$ cat config.mk
export PLATFORM = asap7
export DESIGN_NAME = mux21_rr_arbiter
export DESIGN_NICKNAME = d
export VERILOG_FILES = /design/src/rtl/mux21_pkg.sv /design/src/rtl/mux21.sv /design/src/rtl/mux21_rr_arbiter.sv
export SDC_FILE = /design/constraint.sdc
export NUM_CORES = 1
export LEC_CHECK = 0
export ABC_AREA = 1
export ABC_CLOCK_PERIOD_IN_PS = 1010
export BUFFER_PORTS_ARGS = -buffer_cell BUFx3_ASAP7_75t_R
export CAP_MARGIN = 15
export CORE_MARGIN = 1.2
export CORE_UTILIZATION = 55
export CORNER = WC
export CTS_CLUSTER_DIAMETER = 15
export DETAILED_ROUTE_END_ITERATION = 12
export HOLD_SLACK_MARGIN = 6.0
export PLACE_DENSITY_LB_ADDON = 0.2
export SLEW_MARGIN = 5
export SYNTH_ARGS = -nofsm -noshare
export SYNTH_HDL_FRONTEND = slang
export SYNTH_SLANG_ARGS = --single-unit
$ cat constraint.sdc
# times in ps, capacitances in fF
create_clock -name clk -period 1010 [get_ports clk]
set_clock_uncertainty 5 [all_clocks]
set_input_delay 101 -clock clk [delete_from_list [all_inputs] [get_ports clk]]
set_output_delay 101 -clock clk [all_outputs]
set_load 1 [all_outputs]
$ cat src/rtl/mux21_pkg.sv
// Shared types for the round-robin 2:1 mux arbiter.
// Grant states and mux select encodings.
package mux21_pkg;

    typedef enum logic [1:0] {
        IDLE   = 2'd0,
        GRANT1 = 2'd1,
        GRANT2 = 2'd2
    } arb_state_t;

    localparam logic SEL_I1 = 1'b0;
    localparam logic SEL_I2 = 1'b1;

endpackage

$ cat src/rtl/mux21.sv
// WIDTH-wide 2:1 datapath mux.
// s selects i1 (SEL_I1) or i2 (SEL_I2).
module mux21
    import mux21_pkg::*;
#(
    parameter int WIDTH = 8
) (
    input  logic [WIDTH-1:0] i1,
    input  logic [WIDTH-1:0] i2,
    input  logic             s,
    output logic [WIDTH-1:0] o
);

    assign o = (s == SEL_I2) ? i2 : i1;

endmodule

$ cat src/rtl/mux21_rr_arbiter.sv
// Two-requester round-robin arbiter driving a 2:1 mux select,
// with a registered valid/ready output stage and bounded hold.
module mux21_rr_arbiter
    import mux21_pkg::*;
#(
    parameter int WIDTH    = 8,
    parameter int MAX_HOLD = 4
) (
    input  logic             clk,
    input  logic             rst_n,
    input  logic             req1,
    input  logic             req2,
    input  logic [WIDTH-1:0] d1,
    input  logic [WIDTH-1:0] d2,
    output logic             gnt1,
    output logic             gnt2,
    output logic             ack1,
    output logic             ack2,
    output logic             s,
    output logic             o_valid,
    output logic [WIDTH-1:0] o_data,
    input  logic             o_ready
);

    localparam int CW = $clog2(MAX_HOLD + 1);
    localparam logic [CW-1:0] CNT_MAX = CW'(MAX_HOLD);
    localparam logic [CW-1:0] CNT_PRE = CW'(MAX_HOLD - 1);

    arb_state_t       state_q;
    arb_state_t       state_d;
    logic [CW-1:0]    cnt_q;
    logic             last_q;
    logic             free;
    logic             ack;
    logic             hold_done;
    logic             switching;
    logic [WIDTH-1:0] mux_o;

    assign gnt1 = (state_q == GRANT1);
    assign gnt2 = (state_q == GRANT2);
    assign s    = (state_q == GRANT2);

    assign free = ~o_valid | o_ready;
    assign ack1 = gnt1 & req1 & free;
    assign ack2 = gnt2 & req2 & free;
    assign ack  = ack1 | ack2;

    // Hand over when the hold budget is spent, counting this cycle's beat.
    assign hold_done = (cnt_q == CNT_MAX) | ((cnt_q == CNT_PRE) & ack);
    assign switching = (state_d != state_q);

    always_comb begin
        state_d = state_q;
        unique case (state_q)
            IDLE: begin
                if (req1 & req2)
                    state_d = (last_q == SEL_I1) ? GRANT2 : GRANT1;
                else if (req1)
                    state_d = GRANT1;
                else if (req2)
                    state_d = GRANT2;
            end
            GRANT1: begin
                if (!req1)
                    state_d = req2 ? GRANT2 : IDLE;
                else if (req2 && hold_done)
                    state_d = GRANT2;
            end
            GRANT2: begin
                if (!req2)
                    state_d = req1 ? GRANT1 : IDLE;
                else if (req1 && hold_done)
                    state_d = GRANT1;
            end
            default: state_d = IDLE;
        endcase
    end

    always_ff @(posedge clk or negedge rst_n) begin
        if (!rst_n) begin
            state_q <= IDLE;
            cnt_q   <= '0;
            last_q  <= SEL_I2;
        end else begin
            state_q <= state_d;
            if (switching)
                cnt_q <= '0;
            else if (ack && cnt_q != CNT_MAX)
                cnt_q <= cnt_q + CW'(1);
            if (switching && state_d != IDLE)
                last_q <= (state_d == GRANT2) ? SEL_I2 : SEL_I1;
        end
    end

    mux21 #(
        .WIDTH(WIDTH)
    ) u_mux (
        .i1(d1),
        .i2(d2),
        .s (s),
        .o (mux_o)
    );

    always_ff @(posedge clk or negedge rst_n) begin
        if (!rst_n) begin
            o_valid <= 1'b0;
            o_data  <= '0;
        end else if (ack) begin
            o_valid <= 1'b1;
            o_data  <= mux_o;
        end else if (o_valid & o_ready) begin
            o_valid <= 1'b0;
        end
    end

endmodule

==> results of run 1 <==
==> cell families after synthesis <==
logic type	synth area share, %
compound gates	24.39
buf+inv	11.34
flops	35.10
other cells	0.2700
simple gates	28.89
==> routing by layer <==
| layer | track usage [%] | vias up | part of all wire (%) | wire length, um |
|---|---|---|---|---|
| M1 | - | 493 | - | - |
| M2 | 14.16 | 667 | 31 | 99 |
| M3 | 13.77 | 89 | 48 | 154 |
| M4 | 2.824 | 21 | 13 | 43 |
| M5 | 3.319 | 0 | 8.3 | 27 |
| M6 | 0 | 0 | 0 | 0 |
| M7 | 0 | - | 0 | 0 |
==> critical path: cells and delay by family (launching register included) <==
kind / cells / cell delay (ps)
AOI/OAI and AO/OA: 4 / 193
DFF: 1 / 184
and+or+nand+nor: 4 / 188
==> layout make-up <==
| type | count | area share [%] |
|---|---|---|
| multi-input cells | 83 | 42.23 |
| clock buffers | 4 | 1.427 |
| flip-flops and latches | 15 | 27.82 |
| repair buffers | 34 | 14.55 |
| well taps | 38 | 5.421 |
| inverters | 24 | 5.349 |
| tie cells | 15 | 3.210 |
==> power groups by stage <==
stage,registers [mW],clock network [mW],logic (mW)
2_1_floorplan,0.0237,0,0.0486
6_report,0.0279,0.00751,0.0544
3_5_place_dp,0.0282,0,0.0545
5_1_grt,0.0283,0.00812,0.0575
3_3_place_gp,0.0280,0,0.0538
4_1_cts,0.0278,0.00766,0.0546
==> sequential cells by signal, indices dropped and copies added, names as in the netlist <==
| register | count |
|---|---|
| o_valid | 1 |
| last_q | 1 |
| o_data | 8 |
| state_q | 2 |
| cnt_q | 3 |
==> cell usage in the layout, fill, tap and decap left out <==
cell         count
INVx1           21
AND4x1           1
OAI21x1          8
AOI21x1          8
OR3x1            3
AO21x1          19
NOR2x2           3
AND4x2           2
NOR2x1           3
NOR3x2           1
INVx2            3
BUFx3           34
NOR3x1           2
BUFx2            4
OA21x2           3
OA211x2          1
NAND2x2          4
AND2x2           8
TIEHIx1         15
DFFASRHQNx1     15
AND3x1          10
NAND2x1          7
==> worst max-delay path by stage <==
stage	to	slack, ps	cells past startpoint
after floorplan	cnt_q[0]	578	10
after global placement	cnt_q[0]	424	8
after detailed placement	cnt_q[1]	416	8
after CTS	cnt_q[1]	416	8
after global routing	cnt_q[0]	391	8
final	cnt_q[1]	411	8
==> metrics by stage <==
stage / utilization (%) / setup slack (ps)
5_1_grt: 74.53 / 390.7
3_3_place_gp: 73.47 / 424.3
6_report: 74.53 / 411.3
3_5_place_dp: 73.47 / 415.7
4_1_cts: 74.53 / 416.1
2_1_floorplan: - / 577.9
==> summary.md, run 1 <==
| Metric | Value |
|---|---|
| Synth Instances | `129` |
| # fillers | `166` |
| Fin. max-slew vios | `0` |
| Slowest stage cell, crit path | `DFFASRHQNx1` |
| P_int | `50.64 uW` |
| Setup_tns | `0 ps` |
| Worst-Margin Slew | `228.3 ps` |
| Yosys warns | `1` |
| CTS tree | `built` |
| Hold Vio Cnt, Final | `0` |
| Top cell type's share of synthesized area | `35.10%` |
| Crit. End Element | `flop` |
| Combinational group share of total power | `60.6%` |
| Total Nets Final | `197` |
| Area of the core | `27.43 sq um` |
| Via/cell ratio | `5.962` |
| Async SR Flop Fraction | `100.0%` |
| Yosys reg bits | `15` |
| Crit start category | `flop` |
| Crit-path max cell delay | `184 ps` |
| Top cells by count, synth | `21 x INVx1, 19 x AO21x1, 15 x DFFASRHQNx1, 10 x AND3x1` |
| Placed cell count | `209` |
| Initial drt markers | `14` |
| WL final | `324 um` |
| Seq pwr share | `31.0%` |
| Worst R2R Setup Slack | `411 ps` |
| Largest net degree at the start of global routing | `16` |
| Max Fanout on Critical Path | `15` |
| PortBufs | `34` |
| HP Class | `input port to async pin` |
| Initial Util | `59.06%` |
| Sequential area share after synthesis | `35.10%` |
| CP required | `1043 ps` |
| FP Rows | `19` |
| Crit Path Category | `flop to flop` |
| Sw Share | `43.33%` |
| Die Width | `7.826 um` |
| Placed cell areas | `20.15 sq um` |
| Count of cell types in the netlist | `24` |
| Post_cts resized | `0` |
| Synth area leaders | `DFFASRHQNx1 35%, AO21x1 10%, AOI21x1 5.8%` |
| Rel. slew slack | `28.66%` |
| Arrival @ worst endpoint | `631 ps` |
| Reg-to-Reg Start | `state_q[0]` |
| Share of cells above drive strength 1 | `36.00%` |
| Avg Synthesized Cell Area | `0.1256 sq um` |
| Cell Count, Final, Fillers Out | `213` |
| Setup bufs post-CTS | `0` |
| Via count | `1,270` |
| Synth area leader | `DFFASRHQNx1` |
| Overall Power | `89.73 uW` |
| Mapped Area | `16.20 sq um` |
| Reg-to-Reg End | `cnt_q[1]` |
| Clk pwr share | `8.4%` |
| Antenna Nets Post-Route | `0` |
| Total congestion overflow | `0` |
| Top_reg_cell synth | `DFFASRHQNx1` |
| Worst skew pair latency | `63 ps` |
| Clock root buffer master | `BUFx2` |
| Area occupied by multi-input gates | `8.631 sq um` |
| Drt wl/cell | `1.521 um` |
| VDD IR max | `0.002550 V` |
| Unrepaired setup endpoints after global routing | `false` |
| Worst-path clk slew | `42 ps` |
| Htree depth | `1` |
| Psw | `38.88 uW` |
| Top-level I/O count | `35` |
| Final period utilization | `59.27%` |
| DRC Markers | `0` |
| Pwr/cell area | `4390 nW/um^2` |
| CP startpoint | `state_q[0]` |
| Clock Sinks | `15` |
| First-pass GRT wire length | `542 um` |
| CTS Hold Buffers Added | `0` |
| Die area | `61.25 sq um` |
| Reg2reg path depth | `8` |
| Cts bufs inserted | `3` |
| Hpwl dp | `267.2 um` |
| ANT cells | `0` |
| Final Critical Period | `598.7 ps` |
| Outcome | `finished, final reports clean` |
| Setup violations, final | `0` |
| Max Freq | `1670 MHz` |
| CP Cell Sequence | `NAND2x2 -> NOR2x2 -> OAI21x1 -> OAI21x1 -> AOI21x1 -> NOR3x1 -> AOI21x1 -> AND4x2` |
| Post-route cell area | `20.44 sq um` |
| Vias in the first global route | `1,295` |
| Area growth syn-to-layout | `26.20%` |
| FF+latch area | `5.686 sq um` |
| Chip Height | `7.826 um` |
| Max Cap Viol | `0` |
| TritonRoute pass-1 iters | `2` |
| WHS | `25.59 ps` |
| Gpl congestion | `0.4812` |
| Leak Pwr | `209.4 nW` |
| Max clock buf depth | `2` |
| Global Route Usage Sum | `6.936%` |
| Top-count cell post-synth | `INVx1` |
No activity file was read; power rests on OpenSTA's default activity.
==> inputs of run 2 (changes only) <==
- ABC_CLOCK_PERIOD_IN_PS: 1010 -> 554
- CORE_UTILIZATION: 55 -> 53
- clock period: 1010 -> 554 ps (I/O delays scaled with it)
==> summary.md, run 2 (synthesized netlist as in run 1, its figures left out) <==
| Metric | Value |
|---|---|
| Crit. End Element | `flop` |
| WL final | `337 um (+4.0%)` |
| Max clock buf depth | `2 (unchanged)` |
| Die area | `62.85 sq um (+2.6%)` |
| Via/cell ratio | `5.842 (-2.0%)` |
| Pwr/cell area | `7936 nW/um^2 (+81%)` |
| Uppermost routed layer | `M5` |
| Largest regs | `o_data: 8 flops, cnt_q: 3 flops, state_q: 2 flops` |
| Vias in the first global route | `1,262 (-2.5%)` |
| Global Route Usage Sum | `7.048% (+0.11 points)` |
| Crit start category | `flop` |
| Hold Vio Cnt, Final | `0 (unchanged)` |
| Reg-to-Reg End | `cnt_q[0]` |
| HP Class | `input port to async pin` |
| Reg2reg path depth | `7 (-1)` |
| Hpwl dp | `282.7 um (+5.8%)` |
| Via count | `1,291 (+1.7%)` |
| DRT M2 WL | `116 um (+17%)` |
| Clock Sinks | `15 (unchanged)` |
| Outcome | `finished, final reports clean` |
| Number of flip-flops in the largest register | `8 (unchanged)` |
| Chip Height | `7.928 um (+1.3%)` |
| Most common cell after layout, fill and taps aside | `BUFx3` |
| Worst setup slack after layout | `61.71 ps (-349.6 ps)` |
| CTS tree | `built` |
| Unrepaired setup endpoints after global routing | `false` |
| Placement Setup Slack | `67.18 ps (-348.5 ps)` |
| Initial Util | `57.89% (-1.2 points)` |
| Worst skew pair latency | `64 ps (about the same)` |
| CTS Hold Buffers Added | `4 (+4)` |
| Final Critical Period | `492.3 ps (-106.4 ps)` |
| Total congestion overflow | `0 (unchanged)` |
| Max Cap Viol | `0 (unchanged)` |
| Fin. max-slew vios | `0 (unchanged)` |
| Setup bufs post-CTS | `0 (unchanged)` |
| CP required | `591 ps (-452 ps)` |
| Arrival @ worst endpoint | `529 ps (-102 ps)` |
| Htree depth | `1 (unchanged)` |
| Area occupied by multi-input gates | `8.631 sq um (unchanged)` |
| Final period utilization | `88.86% (+30 points)` |
| Crit Path Category | `flop to flop` |
| Largest net degree at the start of global routing | `15 (-1)` |
| Rel. slew slack | `57.09% (+28 points)` |
| VDD IR max | `0.004191 V (+64%)` |
| ANT cells | `0 (unchanged)` |
| Post_cts resized | `0 (unchanged)` |
| Max Freq | `2031 MHz (+22%)` |
| Gpl congestion | `0.5080 (+5.6%)` |
| # fillers | `155 (-6.6%)` |
| FF+latch area | `5.686 sq um (unchanged)` |
| Cts bufs inserted | `3 (unchanged)` |
| First-pass GRT wire length | `558 um (+3.0%)` |
| Worst R2R Setup Slack | `62 ps (-350 ps)` |
| Util after Layout | `75.14% (+0.61 points)` |
| Die Width | `7.928 um (+1.3%)` |
| Wire length on M3 | `161 um (+4.5%)` |
| Top reg by flops | `o_data` |
| PortBufs | `34 (unchanged)` |
| Share of cells above drive strength 1 | `38.80% (+2.8 points)` |
| Overall Power | `166.8 uW (+86%)` |
| DRC Markers | `0 (unchanged)` |
| Reg-to-Reg Start | `state_q[1]` |
| M4 Wirelength | `37 um (-14%)` |
| Area growth syn-to-layout | `29.80%` |
| Initial drt markers | `36 (+22)` |
| TritonRoute pass-1 iters | `2 (unchanged)` |
| Max Fanout on Critical Path | `10 (-5)` |
| Setup_tns | `0 ps (unchanged)` |
| Antenna Nets Post-Route | `0 (unchanged)` |
| Total Nets Final | `205 (+4.1%)` |
| Top-level I/O count | `35 (unchanged)` |
| Worst-path clk slew | `41 ps (about the same)` |
| Leak Pwr | `217.0 nW (+3.7%)` |
| Drt wl/cell | `1.525 um (+0.25%)` |
| Commonest cells after routing, fill and taps aside | `34 x BUFx3, 21 x INVx1, 19 x AO21x1` |
| FP Rows | `19 (unchanged)` |
| Area of the core | `27.98 sq um (+2.0%)` |
| Clock root buffer master | `BUFx2` |
| Setup violations, final | `0 (unchanged)` |
| Worst-Margin Slew | `137.3 ps (-91.00 ps)` |
run 2: worst max path at each step:
stage,from,end,slack [ps]
2_1_floorplan,state_q[1],cnt_q[0],123
3_3_place_gp,state_q[1],cnt_q[0],79
3_5_place_dp,state_q[1],cnt_q[0],67
4_1_cts,state_q[1],cnt_q[0],66
5_1_grt,state_q[1],cnt_q[0],46
6_report,state_q[1],cnt_q[0],62
run 2: metal layers:
metal	track usage, %	up-vias
M2	14.94	676
M3	13.80	84
M6	0	0
M4	2.937	22
M5	2.801	0
M7	0	-
M1	-	509
run 2: power by group:
| part | total, mW | switching (mW) | leakage, nW | internal (mW) |
|---|---|---|---|---|
| clock | 0.0137 | 0.00800 | 3.77 | 0.00570 |
| sequential | 0.0471 | 0.00900 | 33.0 | 0.0380 |
| combinational | 0.106 | 0.0550 | 180 | 0.0508 |
run 2: cell type report:
class / instances / share of cell area, %
clock buffer: 4 / 1.387
inverter: 24 / 5.201
multi-input combinational: 83 / 41.05
sequential: 15 / 27.05
tap: 38 / 5.270
tie: 15 / 3.121
timing repair buffer: 42 / 16.92
run 2: per-stage QoR:
step / cells / hold WS [ps] / cell area [sq um]
4_1_cts: 221 / 26.88 / 21.02
2_1_floorplan: 143 / 7.558 / 16.81
5_1_grt: 221 / 27.24 / 21.02
3_5_place_dp: 213 / 58.04 / 20.44
3_3_place_gp: 213 / 58.68 / 20.44
6_report: 221 / 24.49 / 21.02
run 2: critical path, stage by stage, from the launching register on:
cell and delay, ps:
DFFASRHQNx1 146, NAND2x2 61, NOR2x2 40, OAI21x1 36
BUFx2 55, INVx2 38, NAND2x1 32, AND4x2 54
==> inputs of run 3 (changes only) <==
- ABC_CLOCK_PERIOD_IN_PS: 554 -> 450
- CORE_UTILIZATION: 53 -> 48
- GPL_ROUTABILITY_DRIVEN: not set -> 0
- clock period: 554 -> 450 ps (I/O delays scaled with it)
==> summary.md, run 3 (synthesized netlist as in run 1, its figures left out) <==
| Metric | Value |
|---|---|
| Via count | `1,352 (+4.7%)` |
| Top reg by flops | `o_data` |
| Violated checks | `negative setup slack` |
| CP required | `485 ps (-106 ps)` |
| Chip Height | `8.209 um (+3.5%)` |
| Hold Vio Cnt, Final | `0 (unchanged)` |
| Max Freq | `2217 MHz (+9.2%)` |
| Top-level I/O count | `35 (unchanged)` |
| PortBufs | `34 (unchanged)` |
| Total Nets Final | `219 (+6.8%)` |
| HP Class | `input port to async pin` |
| Seq pwr share | `24.1% (-4.1 points)` |
| Combinational group share of total power | `65.8% (+2.2 points)` |
| TritonRoute pass-1 iters | `3 (+1)` |
| Die area | `67.39 sq um (+7.2%)` |
| Die Width | `8.209 um (+3.5%)` |
| Max clock buf depth | `2 (unchanged)` |
| Crit Path Category | `flop to flop` |
| Clk pwr share | `10.1% (+1.9 points)` |
| Pwr/cell area | `10,200 nW/um^2 (+29%)` |
| Crit. End Element | `flop` |
| Sw Share | `40.78% (-2.4 points)` |
| Leak Pwr | `242.0 nW (+12%)` |
| Crit start category | `flop` |
| DRC Markers | `0 (unchanged)` |
| Area growth syn-to-layout | `37.99%` |
| Most common cell after layout, fill and taps aside | `BUFx3` |
| Worst setup slack after layout | `-1.001 ps (-62.71 ps)` |
| FP Rows | `20 (+1)` |
| Uppermost routed layer | `M5` |
| Worst-Margin Slew | `100.5 ps (-36.84 ps)` |
| Antenna Nets Post-Route | `0 (unchanged)` |
| Area of the core | `30.91 sq um (+10%)` |
| Worst skew pair latency | `65 ps (about the same)` |
| Share of cells above drive strength 1 | `44.16% (+5.4 points)` |
| Largest regs | `o_data: 8 flops, cnt_q: 3 flops, state_q: 2 flops` |
| Arrival @ worst endpoint | `486 ps (-44 ps)` |
| Via/cell ratio | `5.705 (-2.3%)` |
| Hpwl dp | `277.8 um (-1.7%)` |
| Final Critical Period | `451.0 ps (-41.29 ps)` |
| Number of flip-flops in the largest register | `8 (unchanged)` |
| Final period utilization | `100.2% (+11 points)` |
| P_int | `134.8 uW (+42%)` |
| Global Route Usage Sum | `6.355% (-0.69 points)` |
| Util after Layout | `72.31% (-2.8 points)` |
| ANT cells | `0 (unchanged)` |
| Clock Sinks | `15 (unchanged)` |
| Setup_tns | `-1.001 ps (-1.001 ps)` |
| Outcome | `finished with violations` |
| Initial Util | `52.40% (-5.5 points)` |
| Rel. slew slack | `68.61% (+12 points)` |
| VDD IR max | `0.005498 V (+31%)` |
| Total congestion overflow | `0 (unchanged)` |
| Max Fanout on Critical Path | `5 (-5)` |
| Cts bufs inserted | `3 (unchanged)` |
| Setup violations, final | `1 (+1)` |
| Worst-path clk slew | `44 ps (+3 ps)` |
| Commonest cells after routing, fill and taps aside | `35 x BUFx3, 23 x BUFx2, 19 x INVx1, 19 x AO21x1` |
| Htree depth | `1 (unchanged)` |
| Max Cap Viol | `0 (unchanged)` |
| Fin. max-slew vios | `0 (unchanged)` |
| CTS tree | `built` |
| Psw | `92.95 uW (+29%)` |
| DRT M2 WL | `115 um (-0.86%)` |
| Drt wl/cell | `1.447 um (-5.1%)` |
| Wire length on M3 | `161 um (unchanged)` |
| Unrepaired setup endpoints after global routing | `true` |
| First-pass GRT wire length | `558 um (unchanged)` |
| Clock root buffer master | `BUFx2` |
| WL final | `343 um (+1.8%)` |
| Vias in the first global route | `1,316 (+4.3%)` |
| WHS | `18.93 ps (-5.560 ps)` |
| Placement Setup Slack | `-11.97 ps (-79.15 ps)` |
| Initial drt markers | `28 (-22%)` |
| M4 Wirelength | `35 um (-5.4%)` |
| Largest net degree at the start of global routing | `16 (+1)` |
run 3: cell count changes in the layout (fill, tap and decap cells not counted):
cell,delta
BUFx3,+1
BUFx2,+11
INVx2,+2
INVx1,-2
BUFx6f,+1
BUFx10,+1
run 3: final timing paths:
path / from / slack, ps / cells after the start / to
max in group asynchronous: rst_n / 358 / 3 / last_q
max: state_q[0] / -1 / 9 / cnt_q[0]
min in group clk: d1[4] / 24 / 3 / o_data[4]
min reg2reg: last_q / 80 / 1 / last_q
max reg2reg: state_q[0] / -1 / 9 / cnt_q[0]
min: rst_n / 19 / 3 / o_data[4]
run 3: what timing repair did:
| item | CTS | global route |
|---|---|---|
| endpoints found under the setup margin | 3 | 4 |
| hold buffers | 2 | 0 |
| resized for setup | 0 | 2 |
| pin swaps | 2 | 9 |
| cloned | 0 | 0 |
| endpoints found under the hold margin | 15 | 0 |
| setup buffers | 2 | 8 |
run 3: final cells by class:
cell class,instances,area (sq um)
multi-input combinational,83,8.631
fill,168,8.558
sequential,15,5.686
timing repair buffer,56,4.666
tap,40,1.166
inverter,24,1.123
tie,15,0.6561
clock buffer,4,0.4228
run 3: power groups by stage:
stage                     sequential, mW  clock (mW)  combinational [mW]
final                             0.0550      0.0230               0.150
after global routing              0.0558      0.0240               0.159
after CTS                         0.0553      0.0230               0.141
after detailed placement          0.0568           0               0.138
after global placement            0.0565           0               0.136
after floorplan                   0.0532           0               0.109
run 3: per-stage QoR:
stage / total power, mW / area [sq um] / instances
after floorplan: 0.1621 / 16.81 / 143
after global placement: 0.1929 / 21.01 / 221
after detailed placement: 0.1946 / 21.01 / 221
after CTS: 0.2192 / 21.72 / 229
after global routing: 0.2385 / 22.35 / 237
final: 0.2279 / 22.35 / 237
run 3: critical path: stages (launching register included):
cell         delay (ps)
DFFASRHQNx1         129
BUFx3                49
NOR2x2               23
OAI21x1              24
OAI21x1              31
NAND2x1              27
AOI21x1              28
NAND2x2              18
OAI21x1              32
AND4x2               57
run 3: routing by layer:
metal,track usage [%],vias up
M5,3.725,0
M6,0,0
M3,12.30,85
M1,-,537
M2,13.22,703
M7,0,-
M4,2.071,27
